`src/rtl/cardinal_pkg.sv`:
```
// Shared definitions for the Cardinal vector datapath: ALU function codes,
// element-width codes, participation (ppp) codes and default datapath sizes.
package cardinal_pkg;

   localparam int DATA_W_DEFAULT   = 64;
   localparam int ADDR_W_DEFAULT   = 5;
   localparam int NUM_REGS_DEFAULT = 32;
   localparam int NUM_BYTES        = 8;

   localparam logic [0:5] NOP    = 6'd0;
   localparam logic [0:5] VAND   = 6'd1;
   localparam logic [0:5] VOR    = 6'd2;
   localparam logic [0:5] VXOR   = 6'd3;
   localparam logic [0:5] VNOT   = 6'd4;
   localparam logic [0:5] VMOV   = 6'd5;
   localparam logic [0:5] VADD   = 6'd6;
   localparam logic [0:5] VSUB   = 6'd7;
   localparam logic [0:5] VMULEU = 6'd8;
   localparam logic [0:5] VMULOU = 6'd9;
   localparam logic [0:5] VSLL   = 6'd10;
   localparam logic [0:5] VSRL   = 6'd11;
   localparam logic [0:5] VSRA   = 6'd12;
   localparam logic [0:5] VRTTH  = 6'd13;
   localparam logic [0:5] VDIV   = 6'd14;
   localparam logic [0:5] VMOD   = 6'd15;
   localparam logic [0:5] VSQEU  = 6'd16;
   localparam logic [0:5] VSQOU  = 6'd17;
   localparam logic [0:5] VSQRT  = 6'd18;

   localparam logic [0:1] bMode = 2'b00;
   localparam logic [0:1] hMode = 2'b01;
   localparam logic [0:1] wMode = 2'b10;
   localparam logic [0:1] dMode = 2'b11;

   localparam logic [0:2] PPP_A = 3'b000;
   localparam logic [0:2] PPP_U = 3'b001;
   localparam logic [0:2] PPP_D = 3'b010;
   localparam logic [0:2] PPP_E = 3'b011;
   localparam logic [0:2] PPP_O = 3'b100;

endpackage

```
`src/rtl/cardinal_ppp_mask.sv`:
```
// Translates a Cardinal participation field into a per-byte enable mask.
// Byte 0 is the most significant byte (bits 0:7). Reserved codes yield no bytes.
module cardinal_ppp_mask
   import cardinal_pkg::*;
(
   input  logic [0:2] ppp,
   output logic [0:7] mask
);

   // Decode the participation code into the set of bytes it covers
   always_comb begin
      mask = 8'b0000_0000;
      case (ppp)
         PPP_A:   mask = 8'b1111_1111;
         PPP_U:   mask = 8'b1111_0000;
         PPP_D:   mask = 8'b0000_1111;
         PPP_E:   mask = 8'b1010_1010;
         PPP_O:   mask = 8'b0101_0101;
         default: mask = 8'b0000_0000;
      endcase
   end

endmodule

```
`src/rtl/cardinal_regfile_idex.sv`:
```
// Cardinal vector register file (32 x 64, big-endian bit order) together with
// the ID/EX pipeline register feeding the EX-stage ALU.
// Optional build macro CARDINAL_RF_BYPASS_EN: when defined, a same-cycle
// writeback is forwarded into the operand reads for its participating bytes.
// When undefined, reads see only the stored (pre-write) contents.
module cardinal_regfile_idex
   import cardinal_pkg::*;
#(
   parameter int DATA_W   = DATA_W_DEFAULT,
   parameter int NUM_REGS = NUM_REGS_DEFAULT,
   parameter int ADDR_W   = ADDR_W_DEFAULT
)
(
   input  logic              clk,
   input  logic              reset,
   input  logic              stallEX,
   input  logic              flushEX,
   input  logic              validID,
   input  logic [0:ADDR_W-1] rAaddrID,
   input  logic [0:ADDR_W-1] rBaddrID,
   input  logic [0:ADDR_W-1] rDaddrID,
   input  logic [0:5]        functionCodeID,
   input  logic [0:1]        wwID,
   input  logic [0:2]        pppID,
   input  logic              wbEn,
   input  logic [0:ADDR_W-1] wbAddr,
   input  logic [0:DATA_W-1] wbData,
   input  logic [0:2]        wbPpp,
   output logic [0:DATA_W-1] rAex,
   output logic [0:DATA_W-1] rBex,
   output logic [0:5]        functionCodeEX,
   output logic [0:1]        wwEX,
   output logic [0:ADDR_W-1] rDaddrEX,
   output logic [0:2]        pppEX,
   output logic              validEX
);

   logic [0:DATA_W-1] regs [NUM_REGS];
   logic [0:7]        wbMask;
   logic [0:DATA_W-1] readA;
   logic [0:DATA_W-1] readB;

   // One mask decoder serves both the write port and the bypass merge
   cardinal_ppp_mask u_wbMask (
      .ppp  (wbPpp),
      .mask (wbMask)
   );

   // Writeback port: only participating bytes of the target entry change
   always_ff @(posedge clk or posedge reset) begin
      if (reset) begin
         for (int r = 0; r < NUM_REGS; r++) begin
            regs[r] <= '0;
         end
      end else if (wbEn) begin
         for (int b = 0; b < NUM_BYTES; b++) begin
            if (wbMask[b]) begin
               regs[wbAddr][8*b +: 8] <= wbData[8*b +: 8];
            end
         end
      end
   end

   // Operand reads; with bypass enabled a same-cycle writeback is merged in
   always_comb begin
      readA = regs[rAaddrID];
      readB = regs[rBaddrID];
`ifdef CARDINAL_RF_BYPASS_EN
      if (wbEn && (wbAddr == rAaddrID)) begin
         for (int b = 0; b < NUM_BYTES; b++) begin
            if (wbMask[b]) begin
               readA[8*b +: 8] = wbData[8*b +: 8];
            end
         end
      end
      if (wbEn && (wbAddr == rBaddrID)) begin
         for (int b = 0; b < NUM_BYTES; b++) begin
            if (wbMask[b]) begin
               readB[8*b +: 8] = wbData[8*b +: 8];
            end
         end
      end
`endif
   end

   // ID/EX register: flush beats stall, stall holds, otherwise capture ID
   always_ff @(posedge clk or posedge reset) begin
      if (reset) begin
         rAex           <= '0;
         rBex           <= '0;
         functionCodeEX <= NOP;
         wwEX           <= '0;
         rDaddrEX       <= '0;
         pppEX          <= '0;
         validEX        <= 1'b0;
      end else if (flushEX) begin
         rAex           <= '0;
         rBex           <= '0;
         functionCodeEX <= NOP;
         wwEX           <= '0;
         rDaddrEX       <= '0;
         pppEX          <= '0;
         validEX        <= 1'b0;
      end else if (!stallEX) begin
         rAex           <= readA;
         rBex           <= readB;
         functionCodeEX <= functionCodeID;
         wwEX           <= wwID;
         rDaddrEX       <= rDaddrID;
         pppEX          <= pppID;
         validEX        <= validID;
      end
   end

endmodule

```
`config.mk`:
```
export PLATFORM = ihp-sg13g2
export DESIGN_NAME = cardinal_regfile_idex
export DESIGN_NICKNAME = d
export VERILOG_FILES = /design/src/rtl/cardinal_pkg.sv /design/src/rtl/cardinal_ppp_mask.sv /design/src/rtl/cardinal_regfile_idex.sv
export SDC_FILE = /design/constraint.sdc
export NUM_CORES = 2
export LEC_CHECK = 0
export ABC_AREA = 1
export BUFFER_PORTS_ARGS = -buffer_cell sg13g2_buf_2
export CORE_AREA = 18 18 612 852
export DETAILED_ROUTE_END_ITERATION = 12
export DIE_AREA = 0 0 630 870
export MAX_ROUTING_LAYER = Metal4
export PLACE_DENSITY = 0.71
export SETUP_SLACK_MARGIN = 0.3
export SLEW_MARGIN = 20
export SYNTH_ARGS = -nofsm -noshare
export SYNTH_HDL_FRONTEND = slang
export SYNTH_SLANG_ARGS = --single-unit
```
`constraint.sdc`:
```
create_clock -name clk -period 58.1 [get_ports clk]
set_input_delay 2.905 -clock clk [delete_from_list [all_inputs] [get_ports clk]]
set_output_delay 2.905 -clock clk [all_outputs]
set_load 0.02 [all_outputs]
```
==> impl_metrics.yaml <==
pwr:
  power_leakage_nw: 16000
  power_density_nw_per_um2: 16.4
  power.ir.vdd_worst_uv: 2000
  power_switching_share_pct: 19.8
  power.clock.fraction_pct: 35.3
  intPower_mw: 3.38
  p_seq_share_pct: 54.8
  power.share.combinational_pct: 9.9
  net-switching-power_mw: 0.835
route:
  route.detailed.drc: 0
  dr.pass1.iters: 5
  post_drt_via_cell_ratio: 6.82
  final_antenna_net_count: 0
  detail_route.iter0.violations: 11424
  detail_route.wirelength_mm: 644
  detailroute.via_count: 132217
  wire_per_inst_um: 33.2
timing:
  rsz_0062_raised_after_global_routing: "no"
  final_max_slew_viol_count: 0
  period_share_pct: 10.9
  number_of_max_fanout_violations_in_the_final_report: 0
  finalWorstPathRequiredPeriod_ps: 6330
  hold_violations: 0
  final.setup.worst_slack_ps: 51770
  setup_violations: 0
  timing.max_slew.rel_slack_pct: 67.2
  skew_ps: 15.8
  max_clock_freq_mhz: 158
  worst_slew_pin_slew_ps: 824
  totalNegativeSetupSlack_ps: 0
synthesis:
  yosys.area.top_type_share_pct: 42.8
  yosys-mux-area-fraction_pct: 0
  synth_compound_gate_area_share_pct: 9.68
  synthesis.nets: 18011
  synth_cell_type_count: 23
  post_synth_and_or_nand_nor_area_fraction_pct: 32.1
  largest_family_of_logic_cells_by_synthesized_area: "simple AND/OR/NAND/NOR gates"
  leading_area_contributor_after_synthesis: "dfrbpq_1"
  seq_area_frac_synth_pct: 42.8
  synth.area.top_cells: "dfrbpq_1, nand2_1, nand3_1"
  postSynthRegisterBits: 2193
  mappedNetlistArea_sq_um: 251000
  avgSynthCellArea_sq_um: 14.0
  synthXorXnorAreaFrac_pct: 0
  ys.warnings.count: 1
  syn_inst: 17907
place:
  dp_slack_ps: 51360
  gp_congestion: 0.648
  portBuffers: 248
  dp.final_hpwl_mm: 499
run:
  max_cap_violations: 0
floorplan:
  fp-row-count: 220
  die-width_um: 630
  tap_cells: 0
  std_cell_core_area_sq_um: 494000
  die_h_um: 870
  boundaryPins: 249
  design.die.area_sq_um: 548000
  floorplan.initialDensity_pct: 50.8
clock_tree:
  post_cts_resized: 0
  tritoncts.num_buffers: 348
  tritoncts_num_sinks: 2193
  htree_levels: 6
  cts.hold.buffers_added: 0
  postCtsSetupRepairBufs: 0
  cts.reportedPaths.clkPinSlew_ps: 20
  clock_path_buffers: 4
  tritoncts: "built"
  clockRootBuffer: "buf_16"
  clk-insertion-delay-late_ps: 450
critical_path:
  critPathArrivalTime_ps: 6610
  critical_path_peak_fanout: 8
  worst-r2r-cell-count: 8
  end_kind: "async pin"
  criticalPathCategory: "primary input to async pin"
  cp_data_required_time_ps: 58370
  critPathLaunchType: "primary input"
cells_and_area:
  fill_cells: 28710
  layout.cells.most_common: "nand2_1"
  post_route_cells_drive_above_1_share_pct: 3.57
  layout.cells.most_common_list: "nand2_1, nand3_1, buf_1"
  diodes: 0
  number_of_nets_in_the_finished_design: 19450
  area_grow_syn2layout_pct: 2.72
outcome:
  run_status: "complete, no violations"
grt:
  grt_antenna_before_repair: 6
  globalRouteOverflowTotal: 0
  grt_overall_usage_pct: 20.0
  grt_first_pass_wirelength_mm: 939
  grt_start_max_net_pins: 9
  first_global_vias: 121103
hold_path:
  hold_class: "flip-flop to flip-flop"
  worst_hold_path.num_cells: 2
[power groups by stage]
stage	Clock, mW	Sequential (mW)	Combinational [mW]
2_1_floorplan	0	2.59	0.334
3_3_place_gp	0	2.33	0.398
3_5_place_dp	0	2.33	0.407
4_1_cts	1.47	2.31	0.410
5_1_grt	1.53	2.33	0.464
6_report	1.49	2.32	0.418
[final timing paths]
kind	startpoint	slack, ps	to
setup / recovery	reset	51770	rAex[20]
hold / removal	regs[1502]	290	regs[1502]
setup reg to reg	regs[617]	56770	rAex[22]
hold reg to reg	regs[1502]	290	regs[1502]
max in group clk	rAaddrID[2]	52140	rAex[46]
min in group asynchronous	reset	2860	regs[1809]
[logic make-up (layout without fill, tap and decap cells)]
| group | count (synthesis) | after routing |
|---|---|---|
| simple gates | 10102 | 10102 |
| buf+inv | 2938 | 4422 |
| flops | 2193 | 2193 |
| compound gates | 2674 | 2674 |
[cell usage after synthesis (all sizes together)]
cell type / count
o21ai: 2438
buf: 1686
nand2: 6056
nor2: 364
nand3: 3103
and2: 1
nor2b: 4
nand3b: 120
a21oi: 236
nand2b: 443
inv: 1252
nor3: 11
dfrbpq: 2193
[final cells by class]
cell class                      count  area (sq um)  share of cell area [%]
Sequential cell                  2193        107000                    41.7
Multi-Input combinational cell  12776        105000                    40.7
Timing Repair Buffer             2775         20600                    7.99
Clock buffer                      394         17900                    6.94
Inverter                         1252          6880                    2.67
Clock inverter                      1          5.44                 0.00211
[worst max-delay path, stage by stage]
cell and delay (ps):
buf_2 60, inv_1 180, buf_1 200, buf_1 230, buf_1 230, buf_1 210, buf_1 280, buf_1 250
buf_1 270, buf_1 340, buf_1 240, buf_1 220, buf_1 250, buf_1 220, buf_1 250, buf_1 250
[through the flow]
step                utilization (%)  instance area [sq um]  hold slack (ps)  power, mW  std cells
floorplan                         -                 251000              267       2.92      17907
global placement               48.6                 240000              277       2.73      18996
detailed placement             48.6                 240000              281       2.74      18996
CTS                            52.2                 258000              289       4.20      19391
global route                   52.2                 258000              293       4.32      19391
finish                         52.2                 258000              286       4.23      19391
[state kept, by name, indices dropped and copies added (netlist names)]
name and flops:
rDaddrEX 5, regs 2048, validEX 1, rAex 64, pppEX 3, wwEX 2
functionCodeEX 6, rBex 64
[layer usage]
layer   track usage, %  vias to the layer above  wire length, um
Metal3            22.2                     7665           275000
Metal1               -                    62366                -
Metal4            1.44                        0            66700
Metal2            35.8                    62186           302000
Metal5               -                        -                0
(Power assumes the default switching activity.)
